File: src/rtl/multicycle_control_unit.sv
// Multicycle control FSM: fetch/decode/execute/memory/writeback sequencing with
// registered decode, memory-wait timeout and sticky trap flags.
`timescale 1ns/1ps
module multicycle_control_unit #(
  parameter int MEM_TIMEOUT = 15,
  parameter int EN_REGIMM   = 1
) (
  input  logic       clk,
  input  logic       rst,
  input  logic [5:0] opc,
  input  logic [5:0] func,
  input  logic [4:0] rt_field,
  input  logic       mem_ready,
  output logic [2:0] state,
  output logic       memRead,
  output logic       memWrite,
  output logic       instrFetch,
  output logic       irWrite,
  output logic       pcIncr,
  output logic       isJmp,
  output logic [2:0] branch,
  output logic       rfWriteEnable,
  output logic       rfWriteAddrSel,
  output logic [1:0] rfWriteDataSel,
  output logic [1:0] aluSrc,
  output logic       aluOp1_source,
  output logic [3:0] aluFunc,
  output logic       bitXtend,
  output logic       isLui,
  output logic [1:0] memDataSize,
  output logic       memBitExt,
  output logic       invOpcode,
  output logic       busError,
  output logic       instrDone
);

  typedef enum logic [2:0] {
    FETCH = 3'd0, DECODE = 3'd1, EXEC = 3'd2, MEM = 3'd3, WB = 3'd4, TRAP = 3'd7
  } state_t;

  typedef enum logic [2:0] {
    CLS_INVALID = 3'd0, CLS_ALU = 3'd1, CLS_LOAD = 3'd2,
    CLS_STORE = 3'd3, CLS_BRANCH = 3'd4, CLS_JUMP = 3'd5
  } instrClass_t;

  typedef struct packed {
    instrClass_t cls;
    logic [2:0]  branch;
    logic        rfWriteAddrSel;
    logic [1:0]  rfWriteDataSel;
    logic [1:0]  aluSrc;
    logic        aluOp1Source;
    logic [3:0]  aluFunc;
    logic        bitXtend;
    logic        isLui;
    logic [1:0]  memDataSize;
    logic        memBitExt;
  } ctrl_t;

  // ALU function codes shared with the datapath ALU
  localparam logic [3:0] ALU_ADD  = 4'd0;
  localparam logic [3:0] ALU_SUB  = 4'd1;
  localparam logic [3:0] ALU_AND  = 4'd2;
  localparam logic [3:0] ALU_OR   = 4'd3;
  localparam logic [3:0] ALU_XOR  = 4'd4;
  localparam logic [3:0] ALU_NOR  = 4'd5;
  localparam logic [3:0] ALU_SLT  = 4'd6;
  localparam logic [3:0] ALU_SLTU = 4'd7;
  localparam logic [3:0] ALU_SLL  = 4'd8;
  localparam logic [3:0] ALU_SRL  = 4'd9;
  localparam logic [3:0] ALU_SRA  = 4'd10;

  localparam logic [7:0] WAIT_LAST = 8'(MEM_TIMEOUT - 1);

  state_t     curState, nextState;
  ctrl_t      dec, ctrlReg;
  logic [7:0] waitCnt;
  logic       waitLast;

  assign waitLast = (waitCnt == WAIT_LAST);

  // Combinational instruction decoder, only latched while in DECODE.
  always_comb begin : decodeLogic
    // NOTE: every field gets a default first so no latch is inferred.
    dec = '0;
    case (opc)
      6'h00: begin
        dec.cls = CLS_ALU;
        dec.rfWriteAddrSel = 1'b1;
        case (func)
          6'h20, 6'h21: dec.aluFunc = ALU_ADD;
          6'h22, 6'h23: dec.aluFunc = ALU_SUB;
          6'h24: dec.aluFunc = ALU_AND;
          6'h25: dec.aluFunc = ALU_OR;
          6'h26: dec.aluFunc = ALU_XOR;
          6'h27: dec.aluFunc = ALU_NOR;
          6'h2A: dec.aluFunc = ALU_SLT;
          6'h2B: dec.aluFunc = ALU_SLTU;
          6'h00: begin dec.aluFunc = ALU_SLL; dec.aluSrc = 2'd2; dec.aluOp1Source = 1'b1; end
          6'h02: begin dec.aluFunc = ALU_SRL; dec.aluSrc = 2'd2; dec.aluOp1Source = 1'b1; end
          6'h03: begin dec.aluFunc = ALU_SRA; dec.aluSrc = 2'd2; dec.aluOp1Source = 1'b1; end
          6'h04: begin dec.aluFunc = ALU_SLL; dec.aluSrc = 2'd3; dec.aluOp1Source = 1'b1; end
          6'h06: begin dec.aluFunc = ALU_SRL; dec.aluSrc = 2'd3; dec.aluOp1Source = 1'b1; end
          6'h07: begin dec.aluFunc = ALU_SRA; dec.aluSrc = 2'd3; dec.aluOp1Source = 1'b1; end
          default: dec.cls = CLS_INVALID;
        endcase
      end
      6'h08, 6'h09: begin dec.cls = CLS_ALU; dec.aluSrc = 2'd1; dec.aluFunc = ALU_ADD; end
      6'h0A: begin dec.cls = CLS_ALU; dec.aluSrc = 2'd1; dec.aluFunc = ALU_SLT; end
      6'h0B: begin dec.cls = CLS_ALU; dec.aluSrc = 2'd1; dec.aluFunc = ALU_SLTU; end
      6'h0C: begin dec.cls = CLS_ALU; dec.aluSrc = 2'd1; dec.aluFunc = ALU_AND; dec.bitXtend = 1'b1; end
      6'h0D: begin dec.cls = CLS_ALU; dec.aluSrc = 2'd1; dec.aluFunc = ALU_OR;  dec.bitXtend = 1'b1; end
      6'h0E: begin dec.cls = CLS_ALU; dec.aluSrc = 2'd1; dec.aluFunc = ALU_XOR; dec.bitXtend = 1'b1; end
      6'h0F: begin dec.cls = CLS_ALU; dec.aluSrc = 2'd1; dec.aluFunc = ALU_ADD; dec.isLui = 1'b1; end
      // opc[1:0] selects width (00 byte, 01 half, 11 word); opc[2] marks unsigned loads
      6'h20, 6'h21, 6'h23, 6'h24, 6'h25: begin
        dec.cls = CLS_LOAD;
        dec.aluSrc = 2'd1;
        dec.rfWriteDataSel = 2'b01;
        dec.memDataSize = (opc[1:0] == 2'b11) ? 2'b00 : (opc[0] ? 2'b01 : 2'b10);
        dec.memBitExt = opc[2];
      end
      6'h28, 6'h29, 6'h2B: begin
        dec.cls = CLS_STORE;
        dec.aluSrc = 2'd1;
        dec.memDataSize = (opc[1:0] == 2'b11) ? 2'b00 : (opc[0] ? 2'b01 : 2'b10);
      end
      6'h04: begin dec.cls = CLS_BRANCH; dec.branch = 3'd1; dec.aluFunc = ALU_SUB; end
      6'h05: begin dec.cls = CLS_BRANCH; dec.branch = 3'd2; dec.aluFunc = ALU_SUB; end
      6'h01: begin
        if (EN_REGIMM != 0 && rt_field == 5'd0) begin
          dec.cls = CLS_BRANCH; dec.branch = 3'd6; dec.aluFunc = ALU_SUB;
        end else if (EN_REGIMM != 0 && rt_field == 5'd1) begin
          dec.cls = CLS_BRANCH; dec.branch = 3'd5; dec.aluFunc = ALU_SUB;
        end
      end
      6'h02: dec.cls = CLS_JUMP;
      default: dec.cls = CLS_INVALID;
    endcase
  end

  always_ff @(posedge clk) begin : stateReg
    // NOTE: sequential state uses non-blocking assignments only.
    if (rst) curState <= FETCH;
    else     curState <= nextState;
  end

  always_comb begin : nextStateLogic
    nextState = curState;
    case (curState)
      FETCH: begin
        if (mem_ready)     nextState = DECODE;
        else if (waitLast) nextState = TRAP;
      end
      DECODE: begin
        case (dec.cls)
          CLS_JUMP:    nextState = FETCH;
          CLS_INVALID: nextState = TRAP;
          default:     nextState = EXEC;
        endcase
      end
      EXEC: begin
        case (ctrlReg.cls)
          CLS_ALU:              nextState = WB;
          CLS_LOAD, CLS_STORE:  nextState = MEM;
          default:              nextState = FETCH;
        endcase
      end
      MEM: begin
        if (mem_ready)     nextState = (ctrlReg.cls == CLS_LOAD) ? WB : FETCH;
        else if (waitLast) nextState = TRAP;
      end
      WB:      nextState = FETCH;
      TRAP:    nextState = TRAP;
      default: nextState = FETCH;
    endcase
  end

  // Decoded controls, wait counter and sticky trap flags.
  always_ff @(posedge clk) begin : dataRegs
    if (rst) begin
      ctrlReg   <= '0;
      waitCnt   <= '0;
      invOpcode <= 1'b0;
      busError  <= 1'b0;
    end else begin
      if (curState == DECODE) ctrlReg <= dec;
      if (nextState != curState)                      waitCnt <= '0;
      else if (curState == FETCH || curState == MEM) waitCnt <= waitCnt + 8'd1;
      if (curState == DECODE && dec.cls == CLS_INVALID) invOpcode <= 1'b1;
      if ((curState == FETCH || curState == MEM) && !mem_ready && waitLast) busError <= 1'b1;
    end
  end

  always_comb begin : outputLogic
    memRead       = 1'b0;
    memWrite      = 1'b0;
    instrFetch    = 1'b0;
    irWrite       = 1'b0;
    pcIncr        = 1'b0;
    isJmp         = 1'b0;
    branch        = 3'd0;
    rfWriteEnable = 1'b0;
    instrDone     = 1'b0;
    case (curState)
      FETCH: begin
        memRead    = 1'b1;
        instrFetch = 1'b1;
        irWrite    = mem_ready;
        pcIncr     = mem_ready;
      end
      DECODE: begin
        isJmp     = (dec.cls == CLS_JUMP);
        instrDone = (dec.cls == CLS_JUMP);
      end
      EXEC: begin
        if (ctrlReg.cls == CLS_BRANCH) begin
          branch    = ctrlReg.branch;
          instrDone = 1'b1;
        end
      end
      MEM: begin
        memRead   = (ctrlReg.cls == CLS_LOAD);
        memWrite  = (ctrlReg.cls == CLS_STORE);
        instrDone = (ctrlReg.cls == CLS_STORE) && mem_ready;
      end
      WB: begin
        rfWriteEnable = 1'b1;
        instrDone     = 1'b1;
      end
      default: ;
    endcase
  end

  assign state          = curState;
  assign rfWriteAddrSel = ctrlReg.rfWriteAddrSel;
  assign rfWriteDataSel = ctrlReg.rfWriteDataSel;
  assign aluSrc         = ctrlReg.aluSrc;
  assign aluOp1_source  = ctrlReg.aluOp1Source;
  assign aluFunc        = ctrlReg.aluFunc;
  assign bitXtend       = ctrlReg.bitXtend;
  assign isLui          = ctrlReg.isLui;
  assign memDataSize    = ctrlReg.memDataSize;
  assign memBitExt      = ctrlReg.memBitExt;

endmodule

File: config.mk
export PLATFORM = asap7
export DESIGN_NAME = multicycle_control_unit
export DESIGN_NICKNAME = d
export VERILOG_FILES = /design/src/rtl/multicycle_control_unit.sv
export SDC_FILE = /design/constraint.sdc
export NUM_CORES = 1
export LEC_CHECK = 0
export BUFFER_PORTS_ARGS = -buffer_cell BUFx2_ASAP7_75t_R
export CAP_MARGIN = 40
export CELL_PAD_IN_SITES_DETAIL_PLACEMENT = 1
export CELL_PAD_IN_SITES_GLOBAL_PLACEMENT = 1
export CORE_MARGIN = 3
export CORE_UTILIZATION = 45
export CORNER = BC
export CTS_CLUSTER_DIAMETER = 50
export DETAILED_ROUTE_END_ITERATION = 12
export GPL_TIMING_DRIVEN = 0
export PLACE_DENSITY_LB_ADDON = 0.12
export RECOVER_POWER = 25
export SETUP_SLACK_MARGIN = 15.0
export SYNTH_ARGS = -nofsm -noshare
export SYNTH_HDL_FRONTEND = slang
export SYNTH_SLANG_ARGS = --single-unit
File: constraint.sdc
# times in ps, capacitances in fF
create_clock -name clk -period 640 [get_ports clk]
set_input_delay 96 -clock clk [delete_from_list [all_inputs] [get_ports clk]]
set_output_delay 96 -clock clk [all_outputs]
set_load 10 [all_outputs]
### After elaboration in Yosys (flattened, before gate mapping)

Cells that the tools add are included.

| storage, ports and cells | value |
|---|---|
| latch bits | 0 |
| memories | 0 |
| memory bits (read-only) | 0 |
| memory bits (writable) | 0 |
| input bits | 20 |
| flip-flop bits (word level) | 34 |
| logic and storage cells | 129 |
| output and inout bits | 31 |

| operators by class | value |
|---|---|
| shift operators | 0 |
| muxes and demuxes | 37 |
| div/mod/pow operators | 0 |
| bitwise operators | 0 |
| magnitude comparators | 0 |
| eq/ne operators | 49 |
| add/sub/neg operators | 1 |
| $mul | 0 |
| reduce and logical (&&, ||, !) cells | 27 |

Operator list:

| cell | number |
|---|---|
| equality test 6 bit (second input constant) | 18 |
| equality test 6 x 4 -> 1 bit (second input constant) | 8 |
| case mux 4 bit (10 select lines) | 1 |
| case mux 4 bit (8 select lines) | 1 |
| OR reduction 16 bit | 2 |
| equality test 6 x 3 -> 1 bit (second input constant) | 5 |
| case mux 3 bit (7 select lines) | 1 |
| equality test 6 x 2 -> 1 bit (second input constant) | 3 |
| 2-to-1 mux 3 bit | 6 |
| case mux 3 bit (2 select lines) | 3 |
| OR reduction 8 bit | 2 |
| 2-to-1 mux 1 bit | 15 |
| case mux 3 bit (5 select lines) | 1 |
| OR reduction 2 bit | 7 |
| equality test 3 x 2 -> 1 bit (second input constant) | 4 |
| equality test 3 bit (second input constant) | 4 |
| logical NOT 6 bit | 2 |
| 2-to-1 mux 6 bit | 2 |
| OR reduction 3 bit | 4 |
| case mux 3 bit (3 select lines) | 1 |
| adder 8 x 1 -> 8 bit (second input constant) | 1 |
| equality test 8 x 4 -> 1 bit (second input constant) | 1 |
| equality test 3 x 1 -> 1 bit (second input constant) | 2 |
| equality test 6 x 1 -> 1 bit (second input constant) | 1 |
| other kinds (13) | 19 |

### Longest topological paths before layout

Gate-level depths: netlist of run 1.

| logic depth | value |
|---|---|
| depth in word-level cells | 9 |
| depth in mapped cells | 9 |
| mapped depth without buffers | 7 |

### Worst setup path before layout of run 1

No wires, ideal clock.

| path | value |
|---|---|
| kind | in2out |
| start | input port opc[3] |
| end | output port instrDone |
| path buffers | 1 |
| arrival time | 257.1 ps |
| required time | 544.0 ps |
| cell stages on the path | 6 |
| setup slack | 286.9 ps |
| cells stage by stage | BUFx3 > OR4x1 > OR3x2 > NOR2x1 > AO21x1 > OR3x1 |

| between the ends | value |
|---|---|
| word-level cells in the longest chain between the ends | 5 |
| elaborated cells on any way between the ends | 28 |
| those cells by class | eq/ne (21); mux (2); reduce/logical (5) |

Ends and longest elaborated chain:

| what | line | RTL |
|---|---|---|
| start, declared | 10 | `input logic [5:0] opc,` |
| equality test 6 x 4 -> 1 bit, or another cell as far along | 86 | `case (opc)` |
| OR reduction 8 bit (no source line), or another cell as far along | - |  |
| case mux 3 bit (7 select lines) (*) | 86 |  |
| equality test 3 bit (*) | 214 | `instrDone = (dec.cls == CLS_JUMP);` |
| case mux 1 bit (4 select lines) (*) | 205 | `case (curState)` |
| end, declared | 34 | `output logic instrDone` |

Every way passes the cells marked *; elsewhere a longest branch is shown, timed or not.

### Worst setup path in the final report of run 1

| path | value |
|---|---|
| start | register curState[2], in the netlist state[2] |
| end | output port instrDone |

| between the ends | value |
|---|---|
| word-level cells in the longest chain between the ends | 2 |
| elaborated cells on any way between the ends | 5 |
| those cells by class | eq/ne (4); mux (1) |

Ends and longest elaborated chain:

| what | line | RTL |
|---|---|---|
| start, declared | 75 | `state_t curState, nextState;` |
| start signal, assigned | 145 | `else curState <= nextState;` |
| equality test 3 bit, or another cell as far along | 205 |  |
| case mux 1 bit (4 select lines) (*) | 205 |  |

Marks and branches as above.

==> flow_metrics.py, run 1 <==
metrics = {
    "cells_and_area": {
        "stdcell_count": 370,
        "fin_nets": 331,
        "drive_above_1_share_pct": 44.9,
        "final_util_pct": 55.9,
        "synthToLayoutAreaGrowth_pct": 18.4,
        "multiInputGateArea_um2": 17.2,
        "fillerInstances": 521,
        "final_area_um2": 35.7,
        "n_antenna_cell": 0,
        "regArea_um2": 9.04,
    },
    "outcome": {
        "status": "finished, final reports clean",
    },
    "route": {
        "vias_per_cell": 6.49,
        "ant_nets": 0,
        "drcViolationCount": 0,
        "drt_iter0_markers": 46,
        "num_vias": 2402,
        "wl_per_cell_um": 2.06,
        "first_pass_iters": 4,
        "routed_wl_um": 761,
    },
    "global_route": {
        "grt_max_degree": 11,
        "grt_use_total_pct": 4.58,
        "grt-ovfl-total": 0,
        "grt_pass1_vias": 2366,
        "grt_pass1_wl_um": 1180,
    },
    "timing": {
        "timing.hold.ws_ps": 41.8,
        "setup_viol": 0,
        "hold_viol": 0,
        "finalSetupTns_ps": 0,
        "finalCriticalPeriod_ps": 335,
        "rsz0062_at_grt": "no",
        "clock.fmax_ghz": 2.99,
        "finClkSkew_ps": 3.55,
        "worst_pin_slew_ps": 67.1,
        "fin_crit_sh_pct": 52.3,
        "max-slew-margin-rel_pct": 79.0,
        "slew_viol_final": 0,
    },
    "logic_synthesis": {
        "synth_seq_cells": 31,
        "synth_area_um2": 30.2,
        "avgSynthCellArea_um2": 0.116,
        "yosys_warnings": 1,
        "netlist_instances": 260,
        "yosysUniqueCellTypes": 35,
        "yosysSeqAreaShare_pct": 30.0,
        "synth.net_count": 280,
    },
    "cts": {
        "cts_tree": "built",
        "cts.htree.levels": 2,
        "clock-sinks": 31,
        "cts-root-buf": "BUFx2",
        "insertion_delay_ps": 38,
        "hold_buffers": 0,
        "post_cts.repair.setup_buffers": 0,
        "cts_made_buffers": 5,
        "path_clk_slew_ps": 23,
        "cts_resized": 0,
        "cts.path.max_buffers": 2,
    },
    "pwr": {
        "clockPowerShare_pct": 21.7,
        "p_leak_nw": 22.7,
        "internal_power_mw": 0.143,
        "pwr-share-comb_pct": 41.3,
        "netSwitchingFraction_pct": 38.7,
        "seqPwrFrac_pct": 37.0,
        "switchingPower_mw": 0.0903,
        "ir_drop_mv": 1.39,
        "cellPowerDensity_nw_per_um2": 6530,
    },
    "place": {
        "post_dp_cell_area_um2": 35.1,
        "gp_congestion": 0.546,
        "dpl.hpwl_um": 621,
        "dp_cells": 362,
        "io_buffers": 44,
    },
    "run": {
        "max_cap_violations": 0,
    },
    "floorplan": {
        "row_count": 29,
        "core_area_um2": 63.8,
        "initial_utilization_pct": 47.2,
        "ios": 51,
        "die-area_um2": 201,
        "die_y_um": 14.2,
        "die_x_um": 14.2,
    },
    "setup_path": {
        "crit_fanout": 9,
        "crit_start": "state[2]",
        "cp.arrival_ps": 239,
        "timing.rr.start": "state[0]",
        "critPathLaunchType": "flop",
        "worstSetupPathType": "reg2out",
        "cp_data_required_time_ps": 544,
        "cp-end-kind": "output port",
    },
    "worst_hold_path": {
        "min_path_type": "reg2reg",
        "holdCritStartpoint": "aluSrc[0]",
    },
}
critical path: stages, from the launching register on:
cell	delay (ps)
DFFHQNx1	37
BUFx2	25
INVx1	22
OR3x1	15
BUFx2	23
NOR2x1	14
AO21x1	17
OR3x1	20
BUFx2	25
state kept, by name (all words and copies together), names as in the netlist, 2 cells and up:
| signal | cells |
|---|---|
| aluFunc | 3 |
| aluSrc | 2 |
| ctrlReg | 6 |
| memDataSize | 2 |
| state | 3 |
| waitCnt | 8 |
metal layers:
| metal | vias to the layer above | global-route usage (%) | routed length [µm] |
|---|---|---|---|
| M3 | 134 | 8.04 | 314 |
| M1 | 982 | - | - |
| M5 | 0 | 1.76 | 44 |
| M2 | 1259 | 9.83 | 296 |
| M6 | 0 | 0 | 0 |
| M7 | - | 0 | 0 |
| M4 | 27 | 2.88 | 104 |
cell usage in the layout, fill, tap and decap left out, types with 4 or more instances in the layout:
| cell type | count |
|---|---|
| BUFx2 | 73 |
| NAND2x1 | 10 |
| OAI21x1 | 4 |
| OA211x2 | 7 |
| INVx1 | 36 |
| AOI211x1 | 5 |
| AO21x1 | 13 |
| AND3x1 | 10 |
| NOR2x1 | 20 |
| OA21x2 | 19 |
| OR4x1 | 13 |
| AND4x2 | 8 |
| XOR2x2 | 6 |
| DFFHQNx1 | 31 |
| AND2x2 | 15 |
| OR5x1 | 4 |
| OR3x1 | 10 |
stage by stage:
step | power (mW) | setup WS [ps]
global placement | 0.186 | 304
CTS | 0.235 | 305
detailed placement | 0.186 | 305
global route | 0.241 | 294
finish | 0.233 | 305
floorplan | 0.169 | 287
kinds of logic (layout without fill, tap and decap cells):
kind of cell,after synthesis,count (layout),share of synthesized area [%]
XOR/XNOR,9,9,4.84
flip-flops,31,31,30.0
AO/OA/AOI/OAI,56,56,20.8
AND/OR/NAND/NOR,100,100,31.8
other,1,1,0.145
buffers and inverters,63,115,12.4
power groups by stage:
stage          Combinational, mW  Sequential, mW  Clock (mW)
4_1_cts                   0.0975          0.0862      0.0514
6_report                  0.0962          0.0862      0.0507
3_5_place_dp              0.0972          0.0893           0
2_1_floorplan             0.0799          0.0886           0
3_3_place_gp              0.0967          0.0892           0
5_1_grt                    0.101          0.0866      0.0536
cell type report:
type / instances / share of cell area, %
plain buffers: 26 / 5.80
clock buffers: 8 / 2.08
inverters: 37 / 4.62
multi-input cells: 165 / 48.3
flip-flops and latches: 31 / 25.3
well taps: 58 / 4.74
tie cells: 1 / 0.123
repair buffers: 44 / 8.99
path summary, 6_finish.rpt:
kind | endpoint | depth (start not counted) | slack, ps
max | instrDone | 8 | 305
min reg2reg | aluSrc[0] | 1 | 42
max reg2reg | waitCnt[4] | 9 | 385
min | aluSrc[0] | 1 | 42
synthesized netlist by cell type:
library cell  number  area, µm²
INVx1             35       1.53
DFFHQNx1          31       9.04
BUFx2             21       1.53
NOR2x1            20       1.75
OA21x2            19       1.94
AND2x2            14       1.22
AO21x1            13       1.14
OR4x1             13       1.33
AND3x1            10      0.875
NAND2x1           10      0.875
OR3x1              9      0.787
AND4x2             8      0.933
OA211x2            7      0.816
XOR2x2             6      0.962
AOI211x1           5      0.875
OAI21x1            4      0.467
OR5x1              4      0.467
AND4x1             3      0.306
AND5x1             3      0.350
AOI21x1            3      0.350
BUFx3              3      0.262
AO221x1            2      0.292
BUFx6f             2      0.292
OR2x2              2      0.175
OR3x2              2      0.204
XNOR2x2            2      0.321
AND2x4             1      0.146
AO32x1             1      0.117
AOI22x1            1      0.146
INVx2              1     0.0583
INVx3              1     0.0729
NAND3x1            1      0.160
OA22x2             1      0.146
TIELOx1            1     0.0437
XNOR2x1            1      0.175
(Power assumes the default switching activity.)
==> run 2: changes to the inputs <==
--- a/config.mk
+++ b/config.mk
@@ -5,12 +5,13 @@
 export SDC_FILE = /design/constraint.sdc
 export NUM_CORES = 1
 export LEC_CHECK = 0
+export ABC_AREA = 1
 export BUFFER_PORTS_ARGS = -buffer_cell BUFx2_ASAP7_75t_R
 export CAP_MARGIN = 40
 export CELL_PAD_IN_SITES_DETAIL_PLACEMENT = 1
 export CELL_PAD_IN_SITES_GLOBAL_PLACEMENT = 1
 export CORE_MARGIN = 3
-export CORE_UTILIZATION = 45
+export CORE_UTILIZATION = 39
 export CORNER = BC
 export CTS_CLUSTER_DIAMETER = 50
 export DETAILED_ROUTE_END_ITERATION = 12
==> constraint.sdc (replaced) <==
# times in ps, capacitances in fF
create_clock -name clk -period 290 [get_ports clk]
set_input_delay 43.5 -clock clk [delete_from_list [all_inputs] [get_ports clk]]
set_output_delay 43.5 -clock clk [all_outputs]
set_load 10 [all_outputs]
==> run 2 against run 1 <==
Critical path type unchanged; critical endpoint unchanged; clock power rose by 130%; largest power group unchanged; utilization fell by 7.4 points; routed wire length rose by 4.9%.
==> flow_metrics.py, run 2 <==
metrics = {
    "route": {
        "ant_nets": 0,
        "wl_per_cell_um": 1.85,
        "drcViolationCount": 0,
        "first_pass_iters": 2,
        "num_vias": 2511,
        "vias_per_cell": 5.81,
        "drt_iter0_markers": 15,
        "routed_wl_um": 798,
    },
    "timing": {
        "hold_viol": 0,
        "slew_viol_final": 0,
        "fin_crit_sh_pct": 93.4,
        "max-slew-margin-rel_pct": 81.4,
        "finClkSkew_ps": 4.00,
        "rsz0062_at_grt": "no",
        "worst_pin_slew_ps": 59.5,
        "finalSetupTns_ps": 0,
        "finalCriticalPeriod_ps": 271,
        "clock.fmax_ghz": 3.69,
        "setup_viol": 0,
    },
    "pwr": {
        "cellPowerDensity_nw_per_um2": 13300,
        "ir_drop_mv": 3.29,
        "p_leak_nw": 28.0,
    },
    "logic_synthesis": {
        "yosys_warnings": 1,
        "netlist_instances": 305,
        "synth_seq_cells": 31,
        "yosysSeqAreaShare_pct": 25.6,
        "synth_area_leaders": "DFFHQNx1 (26%), AND2x2 (6.2%), INVx1 (6.2%)",
        "synth.most_common_cell": "INVx1",
        "synth_top_area_cell": "DFFHQNx1",
        "yosysUniqueCellTypes": 37,
        "synth.net_count": 325,
        "async_reset_ff_share_pct": 0,
        "synth_area_um2": 35.3,
        "avgSynthCellArea_um2": 0.116,
        "netlist_top_cells_count": "INVx1 (50), DFFHQNx1 (31), AND2x2 (25)",
        "synthFlopType": "DFFHQNx1",
        "synth.top_cell.area_share_pct": 25.6,
    },
    "floorplan": {
        "row_count": 34,
        "core_area_um2": 86.8,
        "die-area_um2": 241,
        "die_y_um": 15.5,
        "ios": 51,
        "initial_utilization_pct": 40.7,
        "die_x_um": 15.5,
    },
    "cts": {
        "path_clk_slew_ps": 25,
        "hold_buffers": 0,
        "cts-root-buf": "BUFx2",
        "cts.path.max_buffers": 2,
        "clock-sinks": 31,
        "cts_tree": "built",
        "cts.htree.levels": 2,
        "insertion_delay_ps": 39,
        "cts_made_buffers": 5,
    },
    "worst_hold_path": {
        "min_path_type": "in2reg",
    },
    "cells_and_area": {
        "final_cell_mix": "BUFx2 (65), INVx1 (50), DFFHQNx1 (31), AND2x2 (25), NOR2x1 (23)",
        "biggestRegsByFlops": "waitCnt: 8 flops, ctrlReg: 6 flops",
        "synthToLayoutAreaGrowth_pct": 19.1,
        "drive_above_1_share_pct": 44.8,
        "n_antenna_cell": 0,
        "final_util_pct": 48.5,
        "largest_reg_flops": 8,
        "final_common_cell": "BUFx2",
        "top_register": "waitCnt",
        "fin_nets": 383,
    },
    "setup_path": {
        "cp_data_required_time_ps": 247,
        "crit_path_frequent_cell": "BUFx6f",
        "cp.arrival_ps": 227,
        "cpMaxStageDelayCell": "DFFHQNx1",
        "critPathLaunchType": "flop",
        "cp-end-kind": "output port",
        "path_cells": "BUFx6f, AND2x4, NAND2x2, BUFx6f, INVx1, BUFx6f, AND2x2, OR4x1, BUFx6f",
        "worstSetupPathType": "reg2out",
        "cp_top_family": "buffers and inverters",
        "cp_num_buf_inv": 5,
        "crit_fanout": 10,
        "max_stage_delay_ps": 40,
    },
    "global_route": {
        "grt_use_total_pct": 4.08,
        "grt_pass1_vias": 2515,
        "grt-ovfl-total": 0,
        "grt_pass1_wl_um": 1260,
        "grt_max_degree": 12,
    },
    "place": {
        "gp_congestion": 0.525,
        "io_buffers": 46,
        "dpl.hpwl_um": 673,
    },
    "outcome": {
        "status": "finished, final reports clean",
    },
    "run": {
        "max_cap_violations": 0,
    },
}
## run 2: cell count changes in the layout (fill, tap and decap cells not counted), moves of 8 or more
cell	delta
INVx1	+14
NAND2x2	+8
NOR3x1	+10
OR3x1	-10
AND2x2	+10
NAND2x1	+11
OR4x1	-11
BUFx2	-8
## run 2: final cells by class
cell class | instances | area (µm²)
multi-input cells | 193 | 21.4
clock buffers | 6 | 0.598
tie cells | 1 | 0.0437
fillers | 631 | 44.7
flip-flops and latches | 31 | 9.04
plain buffers | 22 | 2.16
clock inverters | 2 | 0.175
repair buffers | 51 | 3.85
well taps | 68 | 1.98
inverters | 58 | 2.76
## run 2: power breakdown
group | internal [mW] | switching, mW | total (mW)
combinational | 0.0912 | 0.160 | 0.252
sequential | 0.181 | 0.00851 | 0.189
clock | 0.0514 | 0.0655 | 0.117
total | 0.323 | 0.234 | 0.558
## run 2: worst paths after layout
check	from	to	slack, ps	cells after the start
worst max-delay path	state[2]	instrDone	19	9
worst min-delay path	rst	aluFunc[2]	19	2
worst min register to register	aluFunc[2]	aluFunc[2]	43	1
worst max register to register	state[2]	waitCnt[5]	56	12
## run 2: worst reg2reg max path, stage by stage (launching register included)
cell and delay (ps):
DFFHQNx1 41, BUFx6f 14, BUFx3 17, AND3x1 24, BUFx6f 15, INVx4 7, NAND2x2 16, AND3x2 29
NAND2x1 13, NOR2x2 11, NAND2x1 10, XNOR2x1 17, NOR3x1 11
## run 2: stage by stage
stage               hold WS (ps)  total power, mW  setup WS, ps  instance area, µm²  std cells
finish                      19.2            0.558          19.1                42.0        432
global route                17.7            0.578          7.82                42.0        432
detailed placement          42.3            0.444          35.9                40.6        419
CTS                         17.9            0.561          19.7                41.8        429
floorplan                   40.2            0.400          33.2                35.3        305
global placement            42.4            0.443          35.7                40.6        419
## run 2: logic make-up (layout without fill, tap and decap cells)
| family | count (synthesis) | count (layout) | share of synthesized area [%] |
|---|---|---|---|
| AND/OR/NAND/NOR | 125 | 125 | 38.2 |
| buffers and inverters | 80 | 139 | 13.5 |
| AO/OA/AOI/OAI | 59 | 59 | 18.5 |
| flip-flops | 31 | 31 | 25.6 |
| XOR/XNOR | 9 | 9 | 4.13 |
| other | 1 | 1 | 0.124 |
## run 2: layer usage
metal / global-route usage [%] / routed length (µm)
M7: 0 / 0
M6: 0 / 0
M5: 1.70 / 46
M4: 2.22 / 73
M3: 7.92 / 362
M2: 8.04 / 316
## run 2: repair_timing
item                                    in CTS  in global routing
endpoints found under the setup margin       2                  1
endpoints found under the hold margin        0                  0
pin swaps                                    0                  0
setup buffers                                2                  3
gates resized for setup                      8                  0
==> run 3: changes to the inputs <==
--- a/config.mk
+++ b/config.mk
@@ -11,7 +11,7 @@
 export CELL_PAD_IN_SITES_DETAIL_PLACEMENT = 1
 export CELL_PAD_IN_SITES_GLOBAL_PLACEMENT = 1
 export CORE_MARGIN = 3
-export CORE_UTILIZATION = 39
+export CORE_UTILIZATION = 45
 export CORNER = BC
 export CTS_CLUSTER_DIAMETER = 50
 export DETAILED_ROUTE_END_ITERATION = 12
@@ -19,6 +19,7 @@
 export PLACE_DENSITY_LB_ADDON = 0.12
 export RECOVER_POWER = 25
 export SETUP_SLACK_MARGIN = 15.0
+export SLEW_MARGIN = 10
 export SYNTH_ARGS = -nofsm -noshare
 export SYNTH_HDL_FRONTEND = slang
 export SYNTH_SLANG_ARGS = --single-unit
==> constraint.sdc (replaced) <==
# times in ps, capacitances in fF
create_clock -name clk -period 330 [get_ports clk]
set_input_delay 49.5 -clock clk [delete_from_list [all_inputs] [get_ports clk]]
set_output_delay 49.5 -clock clk [all_outputs]
set_load 10 [all_outputs]
==> run 3 against run 2 <==
Die area is 8.3% lower; sequential share of layout area is 0.16 points higher; via count hardly changed; total power is 0.31% lower; global-route usage is 0.18 points higher; cell count is 2.5% lower; register-to-register slack better by 39 ps; routed wire length is 2.1% lower; worst hold slack better by 6.0 ps; first-iteration DRC count is 47% higher; critical path depth stayed put; non-clock buffer count is 5 lower; largest cell class unchanged.
==> flow_metrics.py, run 3 (synthesized netlist as in run 2, its figures left out) <==
metrics = {
    "outcome": {
        "status": "finished, final reports clean",
    },
    "route": {
        "drt_iter0_markers": 22,
        "ant_nets": 0,
        "first_pass_iters": 3,
        "drcViolationCount": 0,
        "wl_per_cell_um": 1.86,
        "num_vias": 2512,
        "vias_per_cell": 5.97,
        "routed_wl_um": 781,
    },
    "setup_path": {
        "cp.arrival_ps": 260,
        "crit_start": "state[2]",
        "worstSetupPathType": "reg2out",
        "r2r_setup_slack_ps": 95,
        "max_stage_delay_ps": 37,
        "crit_fanout": 10,
        "crit_path_frequent_cell": "BUFx2",
        "timing.rr.start": "state[2]",
        "cpMaxStageDelayCell": "DFFHQNx1",
        "crit_end": "instrDone",
        "cp_data_required_time_ps": 281,
        "path_cells": "BUFx2, AND2x4, NAND2x1, BUFx6f, INVx1, BUFx3, AND2x2, OR4x1, BUFx2",
        "reg2reg_depth": 11,
        "critPathLaunchType": "flop",
        "r2r_end": "waitCnt[5]",
        "cp-end-kind": "output port",
    },
    "pwr": {
        "total_power_mw": 0.556,
        "ir_drop_mv": 2.96,
        "internal_power_mw": 0.354,
        "seqPwrFrac_pct": 29.9,
        "cellPowerDensity_nw_per_um2": 13300,
        "pwr-share-comb_pct": 38.1,
        "netSwitchingFraction_pct": 36.3,
        "p_leak_nw": 27.6,
        "switchingPower_mw": 0.202,
        "clockPowerShare_pct": 32.0,
    },
    "timing": {
        "finalCriticalPeriod_ps": 309,
        "finalSetupTns_ps": 0,
        "hold_viol": 0,
        "max-slew-margin-rel_pct": 82.1,
        "slew_viol_final": 0,
        "rsz0062_at_grt": "no",
        "clock.fmax_ghz": 3.24,
        "finClkSkew_ps": 4.41,
        "setup_viol": 0,
        "fin_crit_sh_pct": 93.7,
        "timing.hold.ws_ps": 25.2,
        "worst_pin_slew_ps": 57.4,
    },
    "global_route": {
        "m4_usage_pct": 2.62,
        "grt_max_degree": 12,
        "grt_use_total_pct": 4.26,
        "grt_pass1_wl_um": 1240,
        "grt_pass1_vias": 2519,
        "grt-ovfl-total": 0,
        "use_m3_pct": 8.52,
        "globalRoutem2Util_pct": 8.59,
        "gr-max-usage-layer": "M2",
    },
    "cells_and_area": {
        "stdcell_count": 421,
        "drive_above_1_share_pct": 43.2,
        "final_area_um2": 41.7,
        "biggestRegsByFlops": "waitCnt: 8 flops, ctrlReg: 6 flops",
        "top_register": "waitCnt",
        "n_antenna_cell": 0,
        "final_cell_mix": "BUFx2 (66), INVx1 (50), DFFHQNx1 (31), AND2x2 (25), NAND2x1 (24)",
        "largest_reg_flops": 8,
        "final_common_cell": "BUFx2",
        "fin_nets": 378,
        "synthToLayoutAreaGrowth_pct": 18.2,
    },
    "cts": {
        "cts_made_buffers": 5,
        "cts.path.max_buffers": 2,
        "path_clk_slew_ps": 25,
        "hold_buffers": 0,
        "clock-sinks": 31,
        "post_cts.repair.setup_buffers": 0,
        "insertion_delay_ps": 39,
        "cts.htree.levels": 2,
        "cts_tree": "built",
        "cts-root-buf": "BUFx2",
    },
    "floorplan": {
        "die_y_um": 14.9,
        "die_x_um": 14.9,
        "ios": 51,
        "initial_utilization_pct": 47.9,
        "core_area_um2": 73.7,
        "row_count": 31,
        "die-area_um2": 221,
    },
    "place": {
        "io_buffers": 46,
        "gp_congestion": 0.538,
        "post_dp_cell_area_um2": 40.5,
        "dp_cells": 413,
        "dpl.hpwl_um": 682,
    },
    "run": {
        "max_cap_violations": 0,
    },
    "worst_hold_path": {
        "min_path_type": "in2reg",
    },
}
run 3: worst max-delay path: cells and delay by family (launching register included):
family	cells	cell delay, ps
AND/OR/NAND/NOR	4	76
buffers and inverters	5	103
flip-flops	1	37
run 3: power by group through the flow:
stage,combinational [mW],clock (mW),sequential (mW)
2_1_floorplan,0.180,0,0.171
3_3_place_gp,0.216,0,0.172
3_5_place_dp,0.217,0,0.172
4_1_cts,0.217,0.179,0.166
5_1_grt,0.222,0.183,0.167
6_report,0.212,0.178,0.166
run 3: stage by stage:
| step | util (%) | setup slack [ps] |
|---|---|---|
| 2_1_floorplan | - | 67.2 |
| 3_3_place_gp | 54.9 | 69.3 |
| 3_5_place_dp | 54.9 | 68.1 |
| 4_1_cts | 56.9 | 23.6 |
| 5_1_grt | 56.7 | 10.2 |
| 6_report | 56.7 | 20.9 |
run 3: area by class of cell:
class	instances	area (µm²)
buffer	22	2.00
clock buffer	8	1.47
fill	581	31.9
inverter	58	2.76
multi-input combinational	193	21.3
sequential	31	9.04
tap	62	1.81
tie	1	0.0437
timing repair buffer	46	3.35
run 3: worst min-delay path by stage:
| stage | from | to | cells past startpoint |
|---|---|---|---|
| floorplan | aluFunc[1] | aluFunc[1] | 1 |
| CTS | rst | aluFunc[1] | 2 |
| global route | rst | aluFunc[2] | 2 |
| detailed placement | aluFunc[2] | aluFunc[2] | 1 |
| finish | rst | aluFunc[2] | 2 |
| global placement | aluFunc[2] | aluFunc[2] | 1 |
run 3: layer usage:
metal,vias to the layer above,routed length [µm]
M7,-,0
M6,0,0
M5,0,24
M4,29,88
M3,98,365
M2,1329,303
M1,1056,-
run 3: timing repair:
item / in CTS / in global routing
resized for setup: 0 / 1
endpoints found under the hold margin: 0 / 0
setup endpoints to repair: 0 / 1
